`src/rtl/uart_mem_bridge.sv`:
```
// Bridges a simple valid/ready CPU memory port onto a byte-stream UART link.
// Each request sends header, address and optional data bytes, then waits for read data or an ack.
module uart_mem_bridge #(
  parameter int unsigned TimeoutCycles = 1000000,
  parameter logic [7:0]  AckByte       = 8'hA5
) (
  input  logic        clk_i,
  input  logic        reset_i,
  input  logic        mem_valid_i,
  input  logic [31:0] mem_addr_i,
  input  logic [31:0] mem_wdata_i,
  input  logic [3:0]  mem_wstrb_i,
  output logic        mem_ready_o,
  output logic [31:0] mem_rdata_o,
  output logic        err_o,
  output logic [7:0]  tx_tdata_o,
  output logic        tx_tvalid_o,
  input  logic        tx_tready_i,
  input  logic [7:0]  rx_tdata_i,
  input  logic        rx_tvalid_i,
  output logic        rx_tready_o
);

  localparam logic [23:0] TmoLast = 24'(TimeoutCycles - 1);

  typedef enum logic [2:0] {
    StIdle, StTxHdr, StTxAddr, StTxData, StRxData, StRxAck, StDone
  } state_e;

  state_e      state_q, state_d;
  logic [1:0]  cnt_q, cnt_d;
  logic [31:0] addr_q, addr_d;
  logic [31:0] wdata_q, wdata_d;
  logic [3:0]  wstrb_q, wstrb_d;
  logic [23:0] rbuf_q, rbuf_d;
  logic [31:0] rdata_q, rdata_d;
  logic [23:0] tmo_q, tmo_d;
  logic        err_q, err_d;
  logic        wr;
  logic        tx_valid, rx_ready;
  logic [7:0]  tx_data;

  assign wr = |wstrb_q;

  always_comb begin
    state_d  = state_q;
    cnt_d    = cnt_q;
    addr_d   = addr_q;
    wdata_d  = wdata_q;
    wstrb_d  = wstrb_q;
    rbuf_d   = rbuf_q;
    rdata_d  = rdata_q;
    err_d    = err_q;
    tmo_d    = '0;
    tx_valid = 1'b0;
    tx_data  = 8'h00;
    rx_ready = 1'b0;
    unique case (state_q)
      StIdle: begin
        if (mem_valid_i) begin
          addr_d  = mem_addr_i;
          wdata_d = mem_wdata_i;
          wstrb_d = mem_wstrb_i;
          err_d   = 1'b0;
          cnt_d   = 2'd0;
          state_d = StTxHdr;
        end
      end
      StTxHdr: begin
        tx_valid = 1'b1;
        tx_data  = {wr, 3'b000, wstrb_q};
        if (tx_tready_i) state_d = StTxAddr;
      end
      StTxAddr: begin
        tx_valid = 1'b1;
        tx_data  = addr_q[{cnt_q, 3'b000} +: 8];
        if (tx_tready_i) begin
          cnt_d = cnt_q + 2'd1;
          if (cnt_q == 2'd3) state_d = wr ? StTxData : StRxData;
        end
      end
      StTxData: begin
        tx_valid = 1'b1;
        tx_data  = wdata_q[{cnt_q, 3'b000} +: 8];
        if (tx_tready_i) begin
          cnt_d = cnt_q + 2'd1;
          if (cnt_q == 2'd3) state_d = StRxAck;
        end
      end
      StRxData: begin
        rx_ready = 1'b1;
        if (rx_tvalid_i) begin
          cnt_d = cnt_q + 2'd1;
          if (cnt_q == 2'd3) begin
            rdata_d = {rx_tdata_i, rbuf_q};
            state_d = StDone;
          end else begin
            rbuf_d[{cnt_q, 3'b000} +: 8] = rx_tdata_i;
          end
        end else if (tmo_q == TmoLast) begin
          rdata_d = 32'h0;
          err_d   = 1'b1;
          state_d = StDone;
        end else begin
          tmo_d = tmo_q + 24'd1;
        end
      end
      StRxAck: begin
        rx_ready = 1'b1;
        if (rx_tvalid_i) begin
          err_d   = (rx_tdata_i != AckByte);
          state_d = StDone;
        end else if (tmo_q == TmoLast) begin
          err_d   = 1'b1;
          state_d = StDone;
        end else begin
          tmo_d = tmo_q + 24'd1;
        end
      end
      StDone: state_d = StIdle;
      default: state_d = StIdle;
    endcase
  end

  always_ff @(posedge clk_i) begin
    if (reset_i) begin
      state_q <= StIdle;
      cnt_q   <= '0;
      addr_q  <= '0;
      wdata_q <= '0;
      wstrb_q <= '0;
      rbuf_q  <= '0;
      rdata_q <= '0;
      tmo_q   <= '0;
      err_q   <= 1'b0;
    end else begin
      state_q <= state_d;
      cnt_q   <= cnt_d;
      addr_q  <= addr_d;
      wdata_q <= wdata_d;
      wstrb_q <= wstrb_d;
      rbuf_q  <= rbuf_d;
      rdata_q <= rdata_d;
      tmo_q   <= tmo_d;
      err_q   <= err_d;
    end
  end

  // Outputs are forced quiet while reset is held, even before the first reset edge.
  assign tx_tvalid_o = tx_valid & ~reset_i;
  assign tx_tdata_o  = reset_i ? 8'h00 : tx_data;
  assign rx_tready_o = rx_ready & ~reset_i;
  assign mem_ready_o = (state_q == StDone) & ~reset_i;
  assign err_o       = mem_ready_o & err_q;
  // Writes complete with zero read data; the last read value is otherwise held.
  assign mem_rdata_o = (reset_i || (state_q == StDone && wr)) ? 32'h0 : rdata_q;

endmodule

```
`config.mk`:
```
export PLATFORM = ihp-sg13g2
export DESIGN_NAME = uart_mem_bridge
export DESIGN_NICKNAME = d
export VERILOG_FILES = /design/src/rtl/uart_mem_bridge.sv
export SDC_FILE = /design/constraint.sdc
export NUM_CORES = 1
export LEC_CHECK = 0
export BUFFER_PORTS_ARGS = -buffer_cell sg13g2_buf_4
export CAP_MARGIN = 20
export CORE_ASPECT_RATIO = 0.5
export CORE_UTILIZATION = 45
export DETAILED_ROUTE_END_ITERATION = 6
export PLACE_DENSITY = 0.77
export SYNTH_ARGS = -nofsm -noshare
export SYNTH_HDL_FRONTEND = slang
export SYNTH_SLANG_ARGS = --single-unit
```
`constraint.sdc`:
```
create_clock -name clk_i -period 1.3 [get_ports clk_i]
set_input_delay 0.13 -clock clk_i [delete_from_list [all_inputs] [get_ports clk_i]]
set_output_delay 0.13 -clock clk_i [all_outputs]
set_load 0.02 [all_outputs]
```
==> impl_metrics.json, run 1 <==
{
  "drt_wl_total_um": 35520,
  "synth_area_mm2": 0.01421,
  "cts_made_buffers": 49,
  "die_w_um": 286.3,
  "timing.final.ws_setup_ns": -0.2575,
  "wl_metal4_um": 2949,
  "fin_skew_ns": 0.01057,
  "antenna_found_initial": 0,
  "cap_violations": 0,
  "syn_inst": 844,
  "ys_seq_area_share_pct": 53.08,
  "ioPinCount": 125,
  "tapCellCount": 0,
  "cts_max_level": 5,
  "initial_core_util_pct": 46.81,
  "drt_pass1_iterations": 5,
  "core_area_mm2": 0.03037,
  "yosys_warnings": 1,
  "power_leakage_nw": 777.2,
  "crit_family": "multiplexers",
  "drv_fanout": 1,
  "placementRows": 32,
  "overflow": 0,
  "crit_buf_inv": 2,
  "critPathMaxFanout": 6,
  "p_total_mw": 15.11,
  "ant_nets": 0,
  "ir_drop_mv": 14.56,
  "cts_sinks": 154,
  "hold_slack_ns": 0.05098,
  "gp_congestion": 0.4695,
  "synth_area_per_cell_um2": 16.84,
  "powerDensity_mw_per_mm2": 710.5,
  "place_hpwl_um": 22410,
  "hold_violations": 0,
  "drc": 0,
  "fp.dieH_um": 160.7,
  "dpl_worst_slack_ns": -0.05963,
  "ys_types": 34,
  "synth_area_leaders": "dfrbpq_1 (53%), nand2_1 (10%), a21oi_1 (8.6%)",
  "crit_arrival_ns": 1.43,
  "area_delta_synth_final_pct": 49.62,
  "grt_max_degree": 17,
  "crit_chain": "buf_16 -> mux4_1 -> mux2_1 -> a22oi_1 -> nor2_2 -> buf_4",
  "whs_path_depth": 3,
  "fin_crit_sh_pct": 119.8,
  "maxSlewViolCount": 0,
  "worstSetupPathType": "reg2out",
  "cp_data_required_time_ns": 1.17,
  "metal2_length_um": 19890,
  "routedWlPerCell_um": 26.83,
  "worstRegToRegCells": 7,
  "grt_pass1_vias": 7729,
  "grt_setup_unrepaired": "yes",
  "drtIter0Drc": 544,
  "cts_tree": "done",
  "status": "finished, violations left",
  "netlist.area_leader.share_pct": 53.08,
  "worstHoldPathType": "in2reg",
  "finish.net_count": 1401,
  "path_clk_slew_ns": 0.03,
  "track_usage_pct": 9.855,
  "yosys-top-cells-count": "nand2_1 (198), dfrbpq_1 (154), a21oi_1 (134)",
  "timing.critical_path.depth": 6,
  "synth-seq-cells": 154,
  "worst_pin_slew_ns": 0.2245,
  "viasPerCell": 5.908,
  "cts_root_buf": "buf_8",
  "vias": 7822,
  "start_kind": "flop",
  "n_antenna_cell": 0,
  "final_util_pct": 70.03,
  "critical_path.max_stage_delay_ns": 0.26,
  "tns_ns": -5.063,
  "dieArea_mm2": 0.04601,
  "critPathCaptureType": "output port",
  "io_buffer_count": 124,
  "clk_latency_ns": 0.37,
  "synth.most_common_cell": "nand2_1",
  "synth_top_area_cell": "dfrbpq_1",
  "relSlewSlack_pct": 91.05,
  "wl_metal3_um": 12630,
  "setup_viol_count_final": 41,
  "violations": "max-fanout violations, negative setup slack",
  "slowest_stage": "mux4_1",
  "synth_ff_type": "dfrbpq_1",
  "grt_pass1_wl_um": 53730,
  "drive_above_1_share_pct": 22.28,
  "period_minus_slack_ns": 1.557,
  "fmax_mhz": 642.1,
  "clockBufferDepth": 3
}
[routing by layer]
metal,global-route usage (%),part of all wire (%),up-vias
Metal4,1.124,8.3,7
Metal3,12.76,36,412
Metal5,0,0.14,-
Metal1,-,-,3835
Metal2,27.17,56,3568
[layout make-up]
cell class | instances | area [um2]
inverters | 7 | 41.73
repair buffers | 347 | 4928
multi-input cells | 607 | 6078
tie cells | 154 | 1118
clock inverters | 6 | 32.66
clock buffers | 49 | 1504
flip-flops and latches | 154 | 7564
fillers | 1254 | 9099
[sequential cells by signal, indices dropped and copies added (netlist names)]
register  flops
addr_q       32
wstrb_q       4
err_q         1
rbuf_q       24
cnt_q         2
wdata_q      32
state_q       3
tmo_q        24
rdata_q      32
[repair_timing]
action | in CTS | in global routing
setup buffers | 11 | 28
endpoints found under the setup margin | 84 | 161
hold buffers | 77 | 0
pin swaps | 15 | 32
hold endpoints to repair | 97 | 0
resized for setup | 86 | 63
[cell families after synthesis]
| group | share of synthesized area, % |
|---|---|
| xor gates and xnor gates | 2.349 |
| buffers and inverters | 5.132 |
| other | 0.05106 |
| and+or+nand+nor | 22.02 |
| muxes | 5.055 |
| AOI/OAI and AO/OA | 12.31 |
| DFF | 53.08 |
[per-stage QoR]
stage / instance area [um2] / std cells
2_1_floorplan: 15320 / 997
3_3_place_gp: 17380 / 1158
3_5_place_dp: 17380 / 1158
4_1_cts: 20840 / 1301
5_1_grt: 21270 / 1324
6_report: 21270 / 1324
[tightest hold or removal path: stages]
cell,delay [ns]
buf_4,0.08
o21ai_1,0.11
a21oi_1,0.05
[layout by cell type, fill, tap and decap left out, drive strengths merged, types with 6 or more instances in the layout]
master	synthesis	routed
inv	7	13
nand3	42	42
buf	75	319
xnor2	7	7
dlygate4sd3	0	77
mux2	6	6
mux4	16	16
a21oi	134	134
xor2	16	16
nor2	45	45
or2	7	7
and2	37	37
dfrbpq	154	154
nand2	199	199
nand4	8	8
tiehi	1	154
nand2b	14	14
o21ai	7	7
nor3	6	6
a22oi	38	38
[path summary, 6_finish.rpt]
| check | start | end | slack (ns) |
|---|---|---|---|
| max | cnt_q[0]$_SDFFE_PP0P_ | tx_tdata_o[3] | -0.26 |
| min reg2reg | rbuf_q[20]$_SDFFE_PP0P_ | rbuf_q[20]$_SDFFE_PP0P_ | 0.30 |
| max reg2reg | tmo_q[3]$_SDFF_PP0_ | tmo_q[22]$_SDFF_PP0_ | 0 |
| min | rx_tvalid_i | state_q[1]$_SDFFE_PP0P_ | 0.05 |
[power breakdown]
part / total (mW) / switching [mW] / internal, mW
Sequential: 7.15 / 0.178 / 6.97
Combinational: 2.60 / 1.32 / 1.28
Clock: 5.37 / 1.71 / 3.66
Total: 15.1 / 3.20 / 11.9
(Power assumes the default switching activity.)
==> inputs of run 2 (changes only) <==
--- a/config.mk
+++ b/config.mk
@@ -10,7 +10,8 @@
 export CORE_ASPECT_RATIO = 0.5
 export CORE_UTILIZATION = 45
 export DETAILED_ROUTE_END_ITERATION = 6
-export PLACE_DENSITY = 0.77
+export PLACE_DENSITY = 0.75
+export SKIP_LAST_GASP = 1
 export SYNTH_ARGS = -nofsm -noshare
 export SYNTH_HDL_FRONTEND = slang
 export SYNTH_SLANG_ARGS = --single-unit
==> constraint.sdc (replaced) <==
create_clock -name clk_i -period 1.47 [get_ports clk_i]
set_input_delay 0.147 -clock clk_i [delete_from_list [all_inputs] [get_ports clk_i]]
set_output_delay 0.147 -clock clk_i [all_outputs]
set_load 0.02 [all_outputs]
==> impl_metrics.json, run 2 (same netlist as run 1, synthesis figures left out) <==
{
  "io_buffer_count": 124,
  "ir_drop_mv": 40.76,
  "fmax_mhz": 652.9,
  "routedWlPerCell_um": 24.64,
  "hold_violations": 0,
  "viasPerCell": 5.692,
  "worst_pin_slew_ns": 0.3036,
  "clk_latency_ns": 0.37,
  "placementRows": 32,
  "period_minus_slack_ns": 1.532,
  "cts_max_level": 5,
  "r2r_slack_ns": 0.13,
  "tns_ns": -0.1975,
  "place_hpwl_um": 22580,
  "cts_made_buffers": 49,
  "cts_sinks": 154,
  "ant_nets": 0,
  "drc": 0,
  "powerDensity_mw_per_mm2": 630.9,
  "dpl_worst_slack_ns": 0.1026,
  "r2r_start": "tmo_q[1]$_SDFF_PP0_",
  "worstSetupEndpoint": "tx_tdata_o[0]",
  "die_w_um": 286.3,
  "finish.net_count": 1379,
  "cap_violations": 0,
  "final_util_pct": 68.46,
  "final_area_mm2": 0.02079,
  "worstSetupPathType": "reg2out",
  "path_clk_slew_ns": 0.03,
  "r2r_end": "rdata_q[7]$_SDFFE_PP0P_",
  "grt_setup_unrepaired": "yes",
  "worstHoldPathType": "in2reg",
  "crit_buf_inv": 3,
  "vias": 7411,
  "cts_root_buf": "buf_8",
  "core_area_mm2": 0.03037,
  "n_antenna_cell": 0,
  "maxSlewViolCount": 0,
  "cp_data_required_time_ns": 1.32,
  "worstRegToRegCells": 7,
  "startpoint": "cnt_q[0]$_SDFFE_PP0P_",
  "drtIter0Drc": 509,
  "holdCritStartpoint": "rx_tvalid_i",
  "setup_viol_count_final": 6,
  "drt_pass1_iterations": 5,
  "tapCellCount": 0,
  "power_leakage_nw": 788.8,
  "crit_chain": "buf_1 -> buf_8 -> mux4_1 -> mux2_1 -> a22oi_1 -> nor2_2 -> buf_4",
  "track_usage_pct": 9.186,
  "area_delta_synth_final_pct": 46.25,
  "mostFrequentLayoutCells": "nand2_1 (198), tiehi (154), dfrbpq_1 (146), a21oi_1 (131), buf_4 (105)",
  "clockBufferDepth": 3,
  "overflow": 0,
  "hold_slack_ns": 0.07711,
  "reg.largest.list": "addr_q: 32 flops, rdata_q: 32 flops, wdata_q: 32 flops",
  "start_kind": "flop",
  "antenna_found_initial": 0,
  "final_cell_count_no_fill": 1302,
  "cts_tree": "done",
  "grt_pass1_vias": 7513,
  "gp_congestion": 0.4733,
  "fin_crit_sh_pct": 104.2,
  "slowest_stage": "mux4_1",
  "grt_pass1_wl_um": 50650,
  "timing.final.ws_setup_ns": -0.06161,
  "fp.dieH_um": 160.7,
  "final_common_cell": "nand2_1",
  "grt_max_degree": 17,
  "dieArea_mm2": 0.04601,
  "drv_fanout": 1,
  "relSlewSlack_pct": 87.89,
  "place_area_mm2": 0.01739,
  "initial_core_util_pct": 46.81,
  "drt_wl_total_um": 32080,
  "p_total_mw": 13.11,
  "status": "finished, violations left",
  "timing.critical_path.depth": 7,
  "critical_path.max_stage_delay_ns": 0.22,
  "critPathCaptureType": "output port",
  "crit_arrival_ns": 1.38,
  "critPathMaxFanout": 5,
  "crit_family": "multiplexers",
  "violations": "max-fanout violations, negative setup slack",
  "ioPinCount": 125,
  "dpl.cell_count": 1153,
  "fin_skew_ns": 0.007858,
  "drive_above_1_share_pct": 18.74
}
run 2: where the power goes:
part | internal (mW) | switching, mW
sequential | 6.16 | 0.143
combinational | 1.07 | 1.04
clock | 3.24 | 1.46
run 2: worst reg2reg max path, stage by stage (launching register included):
cell	delay (ns)
dfrbpq_1	0.21
nand4_1	0.19
or2_2	0.20
or4_1	0.24
buf_2	0.12
buf_2	0.13
nand3_1	0.07
a21oi_1	0.06
run 2: metal layers:
layer	part of all wire, %	global-route usage, %	routed length (um)
Metal5	0.12	0	37
Metal4	5.0	0.3277	1613
Metal3	37	12.50	11860
Metal2	58	25.28	18560
run 2: layout make-up:
cell class / instances / area (um2)
Clock buffer: 49 / 1504
Clock inverter: 6 / 32.66
Fill cell: 1301 / 9578
Inverter: 7 / 45.36
Multi-Input combinational cell: 607 / 5995
Sequential cell: 154 / 7559
Tie cell: 154 / 1118
Timing Repair Buffer: 325 / 4534
run 2: what timing repair did:
action,in CTS,in global routing
hold buffers,77,0
endpoints found under the setup margin,35,60
gates resized for setup,29,44
pin swaps,6,13
setup buffers,8,11
endpoints found under the hold margin,93,0
run 2: worst min-delay path by stage:
stage	to	slack, ns	cells after the start
finish	state_q[1]$_SDFFE_PP0P_	0.08	3
global route	state_q[1]$_SDFFE_PP0P_	0.08	3
CTS	state_q[1]$_SDFFE_PP0P_	0.07	3
detailed placement	wdata_q[7]$_SDFFE_PP0P_	0.29	2
global placement	wdata_q[27]$_SDFFE_PP0P_	0.29	2
floorplan	addr_q[0]$_SDFFE_PP0P_	0.25	2
==> inputs of run 3 (changes only) <==
--- a/config.mk
+++ b/config.mk
@@ -5,6 +5,7 @@
 export SDC_FILE = /design/constraint.sdc
 export NUM_CORES = 1
 export LEC_CHECK = 0
+export ABC_AREA = 1
 export BUFFER_PORTS_ARGS = -buffer_cell sg13g2_buf_4
 export CAP_MARGIN = 20
 export CORE_ASPECT_RATIO = 0.5
==> impl_metrics.json, run 3 <==
{
  "status": "finished, violations left",
  "violations": "max-fanout violations, negative setup slack",
  "path_clk_slew_ns": 0.03,
  "synth_top_area_cell": "dfrbpq_1",
  "synth_area_leaders": "dfrbpq_1 (57%), a21oi_1 (8.0%), o21ai_1 (7.0%)",
  "fin_crit_sh_pct": 106.2,
  "p_total_mw": 14.20,
  "combPwrFrac_pct": 18.4,
  "pwr-share-seq_pct": 48.5,
  "ioPinCount": 125,
  "cap_violations": 0,
  "yosys.area_share.simple_pct": 13.45,
  "r2r_start": "cnt_q[0]$_SDFFE_PP0P_",
  "clockBufferDepth": 3,
  "area_delta_synth_final_pct": 53.67,
  "core_area_mm2": 0.02846,
  "ys_types": 28,
  "timing.final.ws_setup_ns": -0.09170,
  "tapCellCount": 0,
  "synth_compound_area_share_pct": 21.11,
  "worstHoldPathType": "in2reg",
  "ir_drop_mv": 14.99,
  "overflow": 0,
  "yosys.area_share.xor_xnor_pct": 0,
  "dpl.cell_count": 1186,
  "final_area_mm2": 0.02046,
  "die_w_um": 278.3,
  "maxSlewViolCount": 0,
  "critPathMaxFanout": 8,
  "n_antenna_cell": 0,
  "final_common_cell": "tiehi",
  "grt_pass1_wl_um": 48510,
  "drtIter0Drc": 605,
  "p_int_mw": 10.97,
  "drv_fanout": 1,
  "cts_root_buf": "buf_8",
  "crit_chain": "nand2_2 -> inv_2 -> buf_8 -> buf_16 -> buf_1 -> a22oi_1 -> nand2_1 -> a22oi_1 -> a21oi_2 -> buf_8",
  "hold_end": "addr_q[31]$_SDFFE_PP0P_",
  "worst_pin_slew_ns": 0.3329,
  "ys_seq_area_share_pct": 56.67,
  "synth_comb_area_leader": "compound AO/OA/AOI/OAI gates",
  "start_kind": "flop",
  "powerDensity_mw_per_mm2": 694.1,
  "finish.net_count": 1411,
  "place_area_mm2": 0.01676,
  "worstSetupPathType": "reg2out",
  "io_buffer_count": 124,
  "dieArea_mm2": 0.04359,
  "setup_viol_count_final": 11,
  "drc": 0,
  "cts_made_buffers": 49,
  "fp.dieH_um": 156.6,
  "cts_tree": "done",
  "r2r_end": "rdata_q[3]$_SDFFE_PP0P_",
  "holdCritStartpoint": "mem_addr_i[31]",
  "cts_max_level": 5,
  "grt_pass1_vias": 7230,
  "drive_above_1_share_pct": 23.46,
  "slowest_stage": "dfrbpq_2",
  "r2r_slack_ns": -0.03,
  "mostFrequentLayoutCells": "tiehi (154), dfrbpq_1 (143), inv_1 (133), a21oi_1 (111), buf_4 (108)",
  "clockPowerShare_pct": 33.1,
  "hold_violations": 0,
  "placementRows": 31,
  "dpl_worst_slack_ns": 0.002187,
  "synth_ff_type": "dfrbpq_1",
  "netlist.area_leader.share_pct": 56.67,
  "power_leakage_nw": 703.9,
  "ant_nets": 0,
  "synth.most_common_cell": "dfrbpq_1",
  "p_sw_mw": 3.228,
  "drt_pass1_iterations": 5,
  "antenna_found_initial": 0,
  "place_hpwl_um": 22590,
  "track_usage_pct": 9.496,
  "gp_congestion": 0.4843,
  "reg.largest.list": "addr_q: 32 flops, rdata_q: 32 flops, wdata_q: 32 flops",
  "tns_ns": -0.5358,
  "sw_frac_of_total_pct": 22.73,
  "synthMuxAreaShare_pct": 0,
  "fmax_mhz": 640.3,
  "synth_area_per_cell_um2": 15.67,
  "vias": 7552,
  "initial_core_util_pct": 46.79,
  "worstRegToRegCells": 14,
  "synth-seq-cells": 154,
  "viasPerCell": 5.661,
  "clk_latency_ns": 0.37,
  "grt_max_degree": 17,
  "fin_skew_ns": 0.01147,
  "whs_path_depth": 3,
  "relSlewSlack_pct": 86.72,
  "final_cell_count_no_fill": 1334,
  "crit_arrival_ns": 1.41,
  "cp_data_required_time_ns": 1.32,
  "yosys_warnings": 1,
  "period_minus_slack_ns": 1.562,
  "grt_setup_unrepaired": "yes",
  "synth_area_mm2": 0.01332,
  "routedWlPerCell_um": 24.81,
  "critical_path.max_stage_delay_ns": 0.20,
  "cts_sinks": 154,
  "syn_inst": 850,
  "yosys-top-cells-count": "dfrbpq_1 (154), inv_1 (133), a21oi_1 (117)",
  "critPathCaptureType": "output port",
  "drt_wl_total_um": 33090
}
[run 3: cell types whose count changed in the layout (fill, tap and decap cells not counted), moves of 27 or more]
cell,before,now
and2_1,30,2
inv_1,11,133
nand2_1,198,35
nand3_1,42,15
nor2b_2,0,31
o21ai_1,7,103
[run 3: layout make-up]
| type | instances | area [um2] |
|---|---|---|
| multi-input cells | 506 | 4843 |
| inverters | 136 | 782.0 |
| tie cells | 154 | 1118 |
| flip-flops and latches | 154 | 7564 |
| fillers | 1154 | 7998 |
| repair buffers | 329 | 4619 |
| clock inverters | 6 | 32.66 |
| clock buffers | 49 | 1504 |
[run 3: worst max path at each step]
| stage | slack, ns | endpoint | start | depth (start not counted) |
|---|---|---|---|---|
| 2_1_floorplan | 0.03 | tmo_q[18]$_SDFF_PP0_ | tmo_q[2]$_SDFF_PP0_ | 10 |
| 3_3_place_gp | 0.07 | rbuf_q[11]$_SDFFE_PP0P_ | state_q[1]$_SDFFE_PP0P_ | 9 |
| 3_5_place_dp | 0.002 | rdata_q[18]$_SDFFE_PP0P_ | state_q[1]$_SDFFE_PP0P_ | 11 |
| 4_1_cts | -0.03 | tx_tdata_o[1] | cnt_q[0]$_SDFFE_PP0P_ | 8 |
| 5_1_grt | -0.15 | tx_tdata_o[1] | cnt_q[0]$_SDFFE_PP0P_ | 10 |
| 6_report | -0.09 | tx_tdata_o[1] | cnt_q[0]$_SDFFE_PP0P_ | 10 |
[run 3: stage by stage]
step / hold WS (ns) / util (%)
after floorplan: 0.2579 / -
after global placement: 0.2691 / 58.85
after detailed placement: 0.2794 / 58.87
after CTS: 0.002790 / 68.70
after global routing: -0.01570 / 71.90
final: 0.003126 / 71.90
[run 3: power groups by stage]
stage / Sequential, mW / Clock [mW] / Combinational (mW)
2_1_floorplan: 6.80 / 0 / 1.27
3_3_place_gp: 6.88 / 0 / 1.99
3_5_place_dp: 6.90 / 0 / 2.06
4_1_cts: 6.87 / 4.71 / 2.35
5_1_grt: 6.94 / 4.92 / 2.83
6_report: 6.89 / 4.70 / 2.61
[run 3: repair_timing]
| item | 4_1_cts | 5_1_grt |
|---|---|---|
| pin swaps | 9 | 28 |
| setup endpoints to repair | 41 | 150 |
| hold buffers | 47 | 4 |
| setup buffers | 22 | 24 |
| resized for setup | 67 | 113 |
| endpoints found under the hold margin | 62 | 4 |
[run 3: critical path, delay by kind of cell, from the launching register on]
kind | cells | cell delay (ns)
buf+inv | 5 | 0.35
compound gates | 3 | 0.35
flops | 1 | 0.20
simple gates | 2 | 0.15
[run 3: layer usage]
layer   vias up  routed length [um]  global-route usage (%)
Metal1     3785                   -                       -
Metal2     3440               19060                   26.12
Metal4        4                1897                  0.3976
Metal5        -                   3                       0
Metal3      323               12130                   13.07
[run 3: logic make-up (layout without fill, tap and decap cells)]
kind of cell,after synthesis,in the layout
DFF,154,154
buffers and inverters,189,520
other,1,154
and+or+nand+nor,213,213
AOI/OAI and AO/OA,293,293
